### src/rtl/control_sequencer_pkg.sv
// Purpose: shared encodings for the control sequencer (states, control-word fields, constants).
// Latency: n/a (package only).
// Backpressure: n/a (package only).
package control_sequencer_pkg;

  // Control-word width and layout, MSB first.
  localparam int CW_W = 33;

  typedef enum logic [1:0] {
    ST_FETCH = 2'b00,
    ST_EX0   = 2'b01,
    ST_EX1   = 2'b10,
    ST_EX2   = 2'b11
  } state_t;

  localparam int CW_ALU_ENABLE      = 32;
  localparam int CW_ALU_BS          = 31;
  localparam int CW_ALU_FS_LSB      = 26;  // 5 bits
  localparam int CW_RF_B_ENABLE     = 25;
  localparam int CW_SA_LSB          = 20;  // 5 bits
  localparam int CW_SB_LSB          = 15;  // 5 bits
  localparam int CW_WA_LSB          = 10;  // 5 bits
  localparam int CW_REG_W           = 9;
  localparam int CW_RAM_ENABLE      = 8;
  localparam int CW_RAM_W           = 7;
  localparam int CW_PC_ENABLE       = 6;
  localparam int CW_PC_FS_LSB       = 4;   // 2 bits
  localparam int CW_PC_INPUT_SELECT = 3;
  localparam int CW_STATUS_LOAD     = 2;
  localparam int CW_NS_LSB          = 0;   // 2 bits

  // Fetch cycle only advances the PC: pc_fs = 2'b01, everything else zero.
  localparam logic [CW_W-1:0] FETCH_WORD = 33'd1 << CW_PC_FS_LSB;

  // Fields that commit architectural side effects; hold forces them off.
  localparam logic [CW_W-1:0] HOLD_KILL_MASK = (33'd1 << CW_REG_W)
                                             | (33'd1 << CW_RAM_W)
                                             | (33'd3 << CW_PC_FS_LSB)
                                             | (33'd1 << CW_STATUS_LOAD);

endpackage

### src/rtl/control_sequencer_watchdog.sv
// Purpose: counts consecutive non-held EXEC cycles and trips after WDOG_LIMIT of them; sticky fault.
// Latency: trip is combinational in the cycle the limit is reached; fault registers on that edge.
// Backpressure: hold freezes the count; no trip can fire while held.
// Ports: clock/reset (sync, active-high); exec_active = sequencer is in an EXEC state;
//        hold = sequencer frozen; trip = force FETCH at next edge; fault = sticky watchdog flag.
module seq_watchdog #(
  parameter int WDOG_LIMIT = 15
) (
  input  logic clock,
  input  logic reset,
  input  logic exec_active,
  input  logic hold,
  output logic trip,
  output logic fault
);

  localparam int CNT_W = (WDOG_LIMIT < 2) ? 1 : $clog2(WDOG_LIMIT + 1);

  logic [CNT_W-1:0] count;

  // The count holds the number of EXEC cycles already completed, so this cycle is the
  // WDOG_LIMIT-th one when count == WDOG_LIMIT-1.
  assign trip = exec_active && !hold && (count == CNT_W'(WDOG_LIMIT - 1));

  always_ff @(posedge clock) begin
    if (reset) begin
      count <= '0;
      fault <= 1'b0;
    end else if (!hold) begin
      if (!exec_active || trip) begin
        count <= '0;
      end else begin
        count <= count + 1'b1;
      end
      if (trip) begin
        fault <= 1'b1;
      end
    end
  end

endmodule

### src/rtl/control_sequencer.sv
// Purpose: FETCH/EXEC sequencer owning ir/state/status and muxing the datapath control word.
// Latency: ctrl_word and ir_load are combinational; ir/state/status update on the next edge.
// Backpressure: hold freezes all state and suppresses writes; imem_ready=0 stalls in FETCH.
// Ports: clock, reset (sync active-high); instr_in/imem_ready from instruction memory;
//        dec_word/status_in from decoders and ALU; ctrl_word to datapath; ir/state/status
//        to decoders; ir_load strobe; fault only when built with SEQ_WATCHDOG_EN.
// Build option: define SEQ_WATCHDOG_EN to add the EXEC-length watchdog and the fault port.
module control_sequencer
  import control_sequencer_pkg::*;
#(
  parameter int WDOG_LIMIT = 15
) (
  input  logic            clock,
  input  logic            reset,
  input  logic [31:0]     instr_in,
  input  logic            imem_ready,
  input  logic [CW_W-1:0] dec_word,
  input  logic [4:0]      status_in,
  input  logic            hold,
  output logic [CW_W-1:0] ctrl_word,
  output logic [31:0]     ir,
  output logic [1:0]      state,
  output logic [4:0]      status,
  output logic            ir_load
`ifdef SEQ_WATCHDOG_EN
  ,
  output logic            fault
`endif
);

  state_t      state_q, state_nxt;
  logic [31:0] ir_q, ir_nxt;
  logic [4:0]  status_q, status_nxt;
  logic        wdog_trip;

`ifdef SEQ_WATCHDOG_EN
  seq_watchdog #(
    .WDOG_LIMIT (WDOG_LIMIT)
  ) u_watchdog (
    .clock       (clock),
    .reset       (reset),
    .exec_active (state_q != ST_FETCH),
    .hold        (hold),
    .trip        (wdog_trip),
    .fault       (fault)
  );
`else
  // No watchdog: EXEC may run as long as the decoders keep NS non-zero. The parameter is
  // kept so both builds present the same instance interface.
  assign wdog_trip = 1'b0;
  if (WDOG_LIMIT < 1) begin : g_wdog_limit_unused
  end
`endif

  always_comb begin
    ctrl_word  = '0;
    ir_load    = 1'b0;
    state_nxt  = state_q;
    ir_nxt     = ir_q;
    status_nxt = status_q;

    if (state_q == ST_FETCH) begin
      if (imem_ready) begin
        ctrl_word = FETCH_WORD;
        if (!hold) begin
          ir_load   = 1'b1;
          ir_nxt    = instr_in;
          state_nxt = ST_EX0;
        end
      end
    end else begin
      ctrl_word = dec_word;
      if (!hold) begin
        state_nxt = state_t'(dec_word[CW_NS_LSB +: 2]);
        if (dec_word[CW_STATUS_LOAD]) begin
          status_nxt = status_in;
        end
        if (wdog_trip) begin
          state_nxt = ST_FETCH;
        end
      end
    end

    if (hold) begin
      ctrl_word = ctrl_word & ~HOLD_KILL_MASK;
    end

    // Reset abandons whatever is in flight: nothing reaches the datapath this cycle.
    if (reset) begin
      ctrl_word = '0;
      ir_load   = 1'b0;
    end
  end

  always_ff @(posedge clock) begin
    if (reset) begin
      state_q  <= ST_FETCH;
      ir_q     <= '0;
      status_q <= '0;
    end else begin
      state_q  <= state_nxt;
      ir_q     <= ir_nxt;
      status_q <= status_nxt;
    end
  end

  assign state  = state_q;
  assign ir     = ir_q;
  assign status = status_q;

endmodule

### config.mk
export PLATFORM = asap7
export DESIGN_NAME = control_sequencer
export DESIGN_NICKNAME = d
export VERILOG_FILES = /design/src/rtl/control_sequencer_pkg.sv /design/src/rtl/control_sequencer_watchdog.sv /design/src/rtl/control_sequencer.sv
export SDC_FILE = /design/constraint.sdc
export NUM_CORES = 1
export LEC_CHECK = 0
export BUFFER_PORTS_ARGS = -buffer_cell BUFx4_ASAP7_75t_R
export CORE_ASPECT_RATIO = 0.8
export CORE_MARGIN = 2
export CORE_UTILIZATION = 39
export CORNER = BC
export DETAILED_ROUTE_END_ITERATION = 6
export GPL_TIMING_DRIVEN = 1
export PLACE_DENSITY_LB_ADDON = 0.2
export REMOVE_ABC_BUFFERS = 1
export SLEW_MARGIN = 10
export SYNTH_ARGS = -nofsm -noshare
export SYNTH_HDL_FRONTEND = slang
export SYNTH_HIERARCHICAL = 1
export SYNTH_MINIMUM_KEEP_SIZE = 0
export SYNTH_SLANG_ARGS = --single-unit
export TNS_END_PERCENT = 5
### constraint.sdc
# times in ps, capacitances in fF
create_clock -name clock -period 165 [get_ports clock]
set_clock_uncertainty 15 [all_clocks]
set_input_delay 8.25 -clock clock [delete_from_list [all_inputs] [get_ports clock]]
set_output_delay 8.25 -clock clock [all_outputs]
set_load 10 [all_outputs]
==> results.json, run 1 <==
{
  "slew_headroom": 0.819,
  "slew_viol_final": 0,
  "dr_wl_m4_um": 228,
  "synth_top_area_frac": 0.409,
  "synth-seq-area-share": 0.409,
  "drtIter0Drc": 100,
  "hold_end": "state[0]",
  "crit_path_end_kind": "output pin",
  "reg2regPathDepth": 5,
  "wl_per_cell_um": 2.26,
  "hold_ws_ps": 4.68,
  "fin_crit_sh": 1.25,
  "cts_tree": "built",
  "core_um2": 68.1,
  "drt-m2-wl_um": 357,
  "num_io_pins": 147,
  "min_from": "dec_word[0]",
  "rr_endpoint": "ir[16]",
  "cpPeakStageDelay_ps": 49,
  "setup_viol": 49,
  "yosysWarnings": 32,
  "setup_slack_ps": -40.9,
  "worst_hold_path.num_cells": 4,
  "wl_m3_um": 422,
  "gr-total-overflow": 0,
  "cp_top_family": "buffers and inverters",
  "slowest_stage": "DFFHQNx1",
  "drive_gt1_frac": 0.634,
  "cp.arrival_ps": 183,
  "grt_first_pass_wirelength_um": 1610,
  "dieHeight_um": 11.6,
  "finalCriticalPeriod_ps": 206,
  "grt_usage": 0.0811,
  "synth_cell_types": 19,
  "drtPass1Iterations": 4,
  "port-buffer-count": 146,
  "max_freq_mhz": 4860,
  "r2r-start": "state[1]",
  "rsz0062_at_grt": "yes",
  "worst-path-max-fanout": 11,
  "dp_cells": 414,
  "finalWirelength_um": 1080,
  "grt_pass1_vias": 2951,
  "hold_path.class": "input port to register",
  "syn-instance-count": 227,
  "area_delta_synth_final_pct": 86.4,
  "synthArstFlopShare": 0,
  "r2r_setup_slack_ps": -4,
  "p_leak_nw": 38.3,
  "cts.sinks": 39,
  "synth_flop_cell": "DFFHQNx1",
  "clk_latency_ps": 38,
  "criticalPathCategory": "register to output pin",
  "hold_viol": 0,
  "finalPower_w": 0.00112,
  "h-tree-depth": 2,
  "cts_made_buffers": 5,
  "die_w_um": 13.4,
  "grt_max_degree": 45,
  "vias_per_cell": 6.41,
  "vias": 3058,
  "instances_no_fill": 477,
  "ys_ff_latch": 39,
  "initial_core_util": 0.408,
  "pwr_density_cell_mw_per_mm2": 21600,
  "die-area_um2": 155,
  "syn_area_um2": 27.8,
  "yosysTopAreaCell": "DFFHQNx1",
  "cts_buffer_depth": 2,
  "worst_pin_slew_ps": 57.8,
  "drc": 0,
  "finalSetupTns_ps": -1343,
  "synth_area_leaders": "DFFHQNx1, OA211x2, OR4x1",
  "nNetsFinal": 496,
  "place_congestion": 0.598,
  "critPathBufInv": 3,
  "worstPathRequired_ps": 142,
  "diodes": 0,
  "fin_util": 0.761,
  "dpl.hpwl_um": 777,
  "path_cells": "NAND2x2, BUFx6f, BUFx16f, AND3x1, BUFx6f",
  "cpMostUsedCell": "BUFx6f",
  "placementRows": 27,
  "cap_violations": 0,
  "path_clk_slew_ps": 26,
  "synth_common_cells": "INVx1, DFFHQNx1, OA211x2",
  "cp-start-kind": "register",
  "ir_drop_v": 0.00635,
  "antenna_left": 0,
  "cts-root-buf": "BUFx2",
  "yosysMostFrequentCell": "INVx1",
  "status": "finished, violations left",
  "violations": "setup timing",
  "avgSynthCellArea_um2": 0.122
}
-- registers in the layout, summed over array words and instances (netlist names) --
| name | count |
|---|---|
| ir | 32 |
| state | 2 |
| status | 5 |
-- cells in the final DEF, fill, tap and decap left out, drive strengths merged --
| cell | netlist | layout |
|---|---|---|
| OR4 | 36 | 36 |
| NOR2 | 1 | 1 |
| AND2 | 2 | 2 |
| BUF | 24 | 219 |
| AO32 | 1 | 1 |
| OR5 | 1 | 1 |
| AO33 | 1 | 1 |
| NAND2 | 1 | 1 |
| AO21 | 1 | 1 |
| AND3 | 35 | 35 |
| OR2 | 3 | 3 |
| INV | 44 | 45 |
| OA211 | 37 | 37 |
| OAI21 | 1 | 1 |
| DFFHQN | 39 | 39 |
-- what timing repair did --
item | 4_1_cts | 5_1_grt
resized for setup | 72 | 5
hold endpoints to repair | 39 | 1
setup buffers | 2 | 0
pin swaps | 34 | 24
cloned | 4 | 0
endpoints found under the setup margin | 34 | 72
hold buffers | 48 | 1
-- worst min-delay path, stage by stage --
cell	delay [ps]
BUFx4	17
AO33x2	19
OR2x2	15
BUFx2	13
-- routing by layer --
metal	GRT usage	vias to the layer above	share of wire
M5	0.0320	0	0.063
M7	0	-	0
M3	0.131	270	0.39
M6	0	0	0
M1	-	1195	-
M4	0.0909	72	0.21
M2	0.152	1521	0.33
-- power by group --
| part | internal, W | switching, W |
|---|---|---|
| combinational | 0.000243 | 0.000255 |
| sequential | 0.000390 | 0.00000848 |
| clock | 0.0000998 | 0.000121 |
| total | 0.000733 | 0.000385 |
-- through the flow --
stage | worst slack (ps) | instance area [um2]
2_1_floorplan | -40.8 | 25.7
3_3_place_gp | 0.439 | 43.8
3_5_place_dp | -0.593 | 43.8
4_1_cts | -38.2 | 51.4
5_1_grt | -47.7 | 51.8
6_report | -40.9 | 51.8
-- cell families after synthesis --
kind of cell	synth area share
DFF	0.409
buffers and inverters	0.144
and+or+nand+nor	0.275
AOI/OAI and AO/OA	0.172
-- layout make-up --
| class | count | area (um2) |
|---|---|---|
| Sequential cell | 39 | 11.4 |
| Clock inverter | 1 | 0.0729 |
| Clock buffer | 7 | 0.714 |
| Timing Repair Buffer | 212 | 23.4 |
| Multi-Input combinational cell | 120 | 12.8 |
| Fill cell | 319 | 16.3 |
| Tap cell | 54 | 1.57 |
| Inverter | 44 | 1.92 |
-- worst max path at each step --
| stage | cells after the start | from | slack [ps] | end |
|---|---|---|---|---|
| 2_1_floorplan | 3 | reset | -41 | ctrl_word[4] |
| 3_3_place_gp | 4 | state[0] | 0.4 | ir[27] |
| 3_5_place_dp | 4 | state[1] | -0.6 | status[2] |
| 4_1_cts | 5 | state[0] | -38 | ctrl_word[21] |
| 5_1_grt | 5 | state[0] | -48 | ctrl_word[21] |
| 6_report | 5 | state[0] | -41 | ctrl_word[0] |
Power figures use the tool's default switching activity.
==> inputs of run 2 (changes only) <==
--- a/config.mk
+++ b/config.mk
@@ -8,12 +8,14 @@
 export BUFFER_PORTS_ARGS = -buffer_cell BUFx4_ASAP7_75t_R
 export CORE_ASPECT_RATIO = 0.8
 export CORE_MARGIN = 2
-export CORE_UTILIZATION = 39
+export CORE_UTILIZATION = 40
 export CORNER = BC
+export CTS_BUF_LIST = BUFx4_ASAP7_75t_R
 export DETAILED_ROUTE_END_ITERATION = 6
 export GPL_TIMING_DRIVEN = 1
 export PLACE_DENSITY_LB_ADDON = 0.2
 export REMOVE_ABC_BUFFERS = 1
+export SKIP_CTS_REPAIR_TIMING = 1
 export SLEW_MARGIN = 10
 export SYNTH_ARGS = -nofsm -noshare
 export SYNTH_HDL_FRONTEND = slang
==> results.json, run 2 (synthesis results as in run 1) <==
{
  "min_from": "instr_in[15]",
  "dpl.hpwl_um": 776,
  "num_io_pins": 147,
  "r2r-start": "state[1]",
  "pwr_density_cell_mw_per_mm2": 21200,
  "dieHeight_um": 11.5,
  "finalCriticalPeriod_ps": 207,
  "die_w_um": 13.3,
  "startpoint": "state[0]",
  "finalSetupTns_ps": -1466,
  "crit_path_end_kind": "output pin",
  "grt_pass1_vias": 2681,
  "wl_per_cell_um": 2.16,
  "largest_reg_flops": 32,
  "setup_slack_ps": -41.7,
  "diodes": 0,
  "cts.sinks": 39,
  "wl_m3_um": 406,
  "path_clk_slew_ps": 18,
  "drtIter0Drc": 56,
  "status": "finished, violations left",
  "drc": 0,
  "fin_crit_sh": 1.25,
  "worstPathRequired_ps": 142,
  "ir_drop_v": 0.00648,
  "cp.arrival_ps": 183,
  "slew_headroom": 0.843,
  "cts_made_buffers": 5,
  "grt_usage": 0.0721,
  "clk_latency_ps": 41,
  "p_leak_nw": 37.2,
  "grt_first_pass_wirelength_um": 1410,
  "drtPass1Iterations": 4,
  "violations": "setup timing",
  "setup_viol": 47,
  "grt_max_degree": 47,
  "cts_buffer_depth": 2,
  "nNetsFinal": 504,
  "area_delta_synth_final_pct": 83.3,
  "vias_per_cell": 6.42,
  "max_freq_mhz": 4840,
  "hold_viol": 0,
  "cts-root-buf": "BUFx4",
  "cts_tree": "built",
  "antenna_left": 0,
  "final_common_cell": "BUFx4",
  "gr-total-overflow": 0,
  "criticalPathCategory": "register to output pin",
  "h-tree-depth": 2,
  "vias": 3114,
  "drt-m2-wl_um": 360,
  "initial_core_util": 0.413,
  "placementRows": 27,
  "finalPower_w": 0.00108,
  "layout_common_cells": "BUFx4, BUFx2, INVx1, BUFx6f",
  "dr_wl_m4_um": 216,
  "place_congestion": 0.580,
  "worst_pin_slew_ps": 50.2,
  "finalWirelength_um": 1050,
  "port-buffer-count": 146,
  "die-area_um2": 153,
  "drive_gt1_frac": 0.640,
  "worst-path-max-fanout": 8,
  "cp-start-kind": "register",
  "pre_cts_slack_ps": -3.44,
  "hold_path.class": "input port to register",
  "rsz0062_at_grt": "yes",
  "slew_viol_final": 0,
  "core_um2": 67.3,
  "cap_violations": 0
}
-- run 2: path summary, 6_finish.rpt --
| kind | to | cells past startpoint | slack, ps |
|---|---|---|---|
| setup / recovery | ctrl_word[10] | 4 | -42 |
| hold / removal | ir[15] | 6 | 1 |
| setup reg to reg | ir[16] | 5 | -11 |
| hold reg to reg | ir[12] | 2 | 37 |
-- run 2: report_power, final --
part	internal [W]	switching [W]	leakage [nW]
combinational	0.000225	0.000252	30.3
sequential	0.000392	0.00000939	6.43
clock	0.0000799	0.000122	0.495
-- run 2: layout make-up --
class | instances | area [um2]
clock buffer | 5 | 0.510
clock inverter | 3 | 0.190
fill | 335 | 16.4
inverter | 44 | 1.92
multi-input combinational | 121 | 12.7
sequential | 39 | 11.4
tap | 54 | 1.57
timing repair buffer | 219 | 22.6
-- run 2: routing by layer --
| layer | global-route usage | share of wire |
|---|---|---|
| M4 | 0.0981 | 0.21 |
| M7 | 0 | 0 |
| M6 | 0 | 0 |
| M3 | 0.105 | 0.39 |
| M2 | 0.126 | 0.34 |
| M5 | 0.0362 | 0.062 |
-- run 2: stage by stage --
stage | area, um2 | hold WS, ps | util | instances
2_1_floorplan | 25.7 | 1.55 | - | 203
3_3_place_gp | 43.9 | 20.6 | 0.652 | 418
3_5_place_dp | 43.9 | 20.7 | 0.652 | 418
4_1_cts | 44.6 | -25.2 | 0.662 | 426
5_1_grt | 51.0 | 0.819 | 0.757 | 485
6_report | 51.0 | 1.48 | 0.757 | 485
-- run 2: critical path: stages (launching register included) --
cell	delay, ps
DFFHQNx2	52
NAND2x2	26
BUFx6f	20
AND3x1	21
BUFx6f	17
==> inputs of run 3 (changes only) <==
--- a/config.mk
+++ b/config.mk
@@ -5,10 +5,11 @@
 export SDC_FILE = /design/constraint.sdc
 export NUM_CORES = 1
 export LEC_CHECK = 0
+export ABC_AREA = 1
 export BUFFER_PORTS_ARGS = -buffer_cell BUFx4_ASAP7_75t_R
 export CORE_ASPECT_RATIO = 0.8
 export CORE_MARGIN = 2
-export CORE_UTILIZATION = 40
+export CORE_UTILIZATION = 43
 export CORNER = BC
 export CTS_BUF_LIST = BUFx4_ASAP7_75t_R
 export DETAILED_ROUTE_END_ITERATION = 6
==> results.json, run 3 <==
{
  "crit_path_end_kind": "output pin",
  "p_leak_nw": 43.6,
  "die-area_um2": 168,
  "cap_violations": 0,
  "worst-path-max-fanout": 7,
  "yosysTopAreaCell": "DFFHQNx1",
  "synthArstFlopShare": 0,
  "status": "finished, violations left",
  "vias": 3191,
  "cts-root-buf": "BUFx4",
  "finalCriticalPeriod_ps": 201,
  "gr-total-overflow": 0,
  "final_area_um2": 60.8,
  "rsz0062_at_grt": "yes",
  "slew_viol_final": 0,
  "wl_per_cell_um": 1.86,
  "nNetsFinal": 599,
  "placementRows": 28,
  "worst_pin_slew_ps": 60.6,
  "h-tree-depth": 2,
  "setup_viol": 53,
  "grt_usage": 0.0648,
  "hold_path.class": "input port to register",
  "ir_drop_v": 0.00940,
  "yosysMostFrequentCell": "INVx1",
  "setup_slack_ps": -36.0,
  "cp-start-kind": "register",
  "vias_per_cell": 5.48,
  "cts.sinks": 39,
  "grt_pass1_vias": 2692,
  "place_congestion": 0.586,
  "clk_latency_ps": 42,
  "final_common_cell": "BUFx4",
  "hold_viol": 24,
  "num_io_pins": 147,
  "dpl.hpwl_um": 787,
  "largest_reg_flops": 32,
  "synth_flop_cell": "DFFHQNx1",
  "die_w_um": 14.0,
  "syn-instance-count": 267,
  "cts_buffer_depth": 2,
  "instances_no_fill": 582,
  "dieHeight_um": 12.0,
  "fin_crit_sh": 1.22,
  "initial_core_util": 0.459,
  "yosysWarnings": 32,
  "cts_tree": "built",
  "finalPower_w": 0.00117,
  "antenna_left": 0,
  "core_um2": 74.7,
  "grt_max_degree": 31,
  "grt_first_pass_wirelength_um": 1380,
  "drtIter0Drc": 44,
  "avgSynthCellArea_um2": 0.128,
  "violations": "hold timing, setup timing",
  "layout_common_cells": "BUFx4, BUFx2, INVx1, BUFx6f, DFFHQNx1",
  "syn_area_um2": 34.3,
  "drc": 0,
  "ys_ff_latch": 39,
  "hold_ws_ps": -5.77,
  "seqCellArea_um2": 11.4,
  "max_freq_mhz": 4980,
  "synth_cell_types": 21,
  "drtPass1Iterations": 3,
  "area_delta_synth_final_pct": 77.5,
  "dp_cells": 462,
  "diodes": 0,
  "port-buffer-count": 146,
  "path_clk_slew_ps": 19,
  "synth-seq-area-share": 0.332,
  "synth_top_area_frac": 0.332,
  "pwr_density_cell_mw_per_mm2": 19200,
  "cts_made_buffers": 5,
  "slew_headroom": 0.811,
  "fill_cells": 337,
  "cp.arrival_ps": 178,
  "post_dp_cell_area_um2": 49.5,
  "drive_gt1_frac": 0.658,
  "criticalPathCategory": "register to output pin",
  "multi_input_area_um2": 18.2,
  "synth_common_cells": "INVx1, DFFHQNx1, OAI21x1",
  "synth_area_leaders": "DFFHQNx1, NOR2x2, OAI21x1",
  "worstPathRequired_ps": 142,
  "finalWirelength_um": 1080
}
-- run 3: cell count changes after synthesis, moves of 13 or more --
cell	change
NOR2x2	+29
AOI21x1	+13
OA211x2	-37
OAI21x1	+31
AND2x2	+20
OR4x1	-36
-- run 3: cell type report --
class	instances	share of cell area
Timing Repair Buffer	270	0.436
Clock inverter	3	0.00384
Multi-Input combinational cell	158	0.300
Tap cell	56	0.0268
Inverter	51	0.0376
Sequential cell	39	0.187
Clock buffer	5	0.00839
-- run 3: cells by family after synthesis --
group,share of synthesized area
flops,0.332
compound gates,0.162
buf+inv,0.143
simple gates,0.364
-- run 3: metrics by stage --
stage | TNS [ps] | utilization | worst slack, ps
2_1_floorplan | -2813 | - | -83.1
3_3_place_gp | 0 | 0.663 | 1.76
3_5_place_dp | -2.44 | 0.663 | -0.719
4_1_cts | -1542 | 0.673 | -47.8
5_1_grt | -1520 | 0.814 | -41.4
6_report | -1250 | 0.814 | -36.0
-- run 3: per-layer routing --
layer | vias up | track usage | routed length [um] | share of wire
M1 | 1330 | - | - | -
M2 | 1577 | 0.106 | 345 | 0.32
M3 | 218 | 0.0959 | 428 | 0.40
M4 | 66 | 0.0961 | 237 | 0.22
M5 | 0 | 0.0316 | 70 | 0.065
M6 | 0 | 0 | 0 | 0
M7 | - | 0 | 0 | 0
-- run 3: worst paths after layout --
path | start | to | slack (ps) | cells after the start
worst max-delay path | state[0] | ctrl_word[28] | -36 | 4
worst min-delay path | instr_in[9] | ir[9] | -6 | 5
worst max register to register | state[0] | status[1] | -17 | 8
worst min register to register | status[2] | status[2] | 32 | 3
-- run 3: where the power goes --
| part | internal [W] | total (W) | leakage (nW) | switching (W) |
|---|---|---|---|---|
| Clock | 0.0000825 | 0.000213 | 0.544 | 0.000130 |
| Combinational | 0.000262 | 0.000547 | 36.6 | 0.000285 |
| Sequential | 0.000389 | 0.000405 | 6.43 | 0.0000163 |
-- run 3: worst max-delay path, stage by stage, from the launching register on --
cell and delay (ps):
DFFHQNx2 52, NAND2x2 23, BUFx6f 19, AND3x1 21, BUFx6f 17
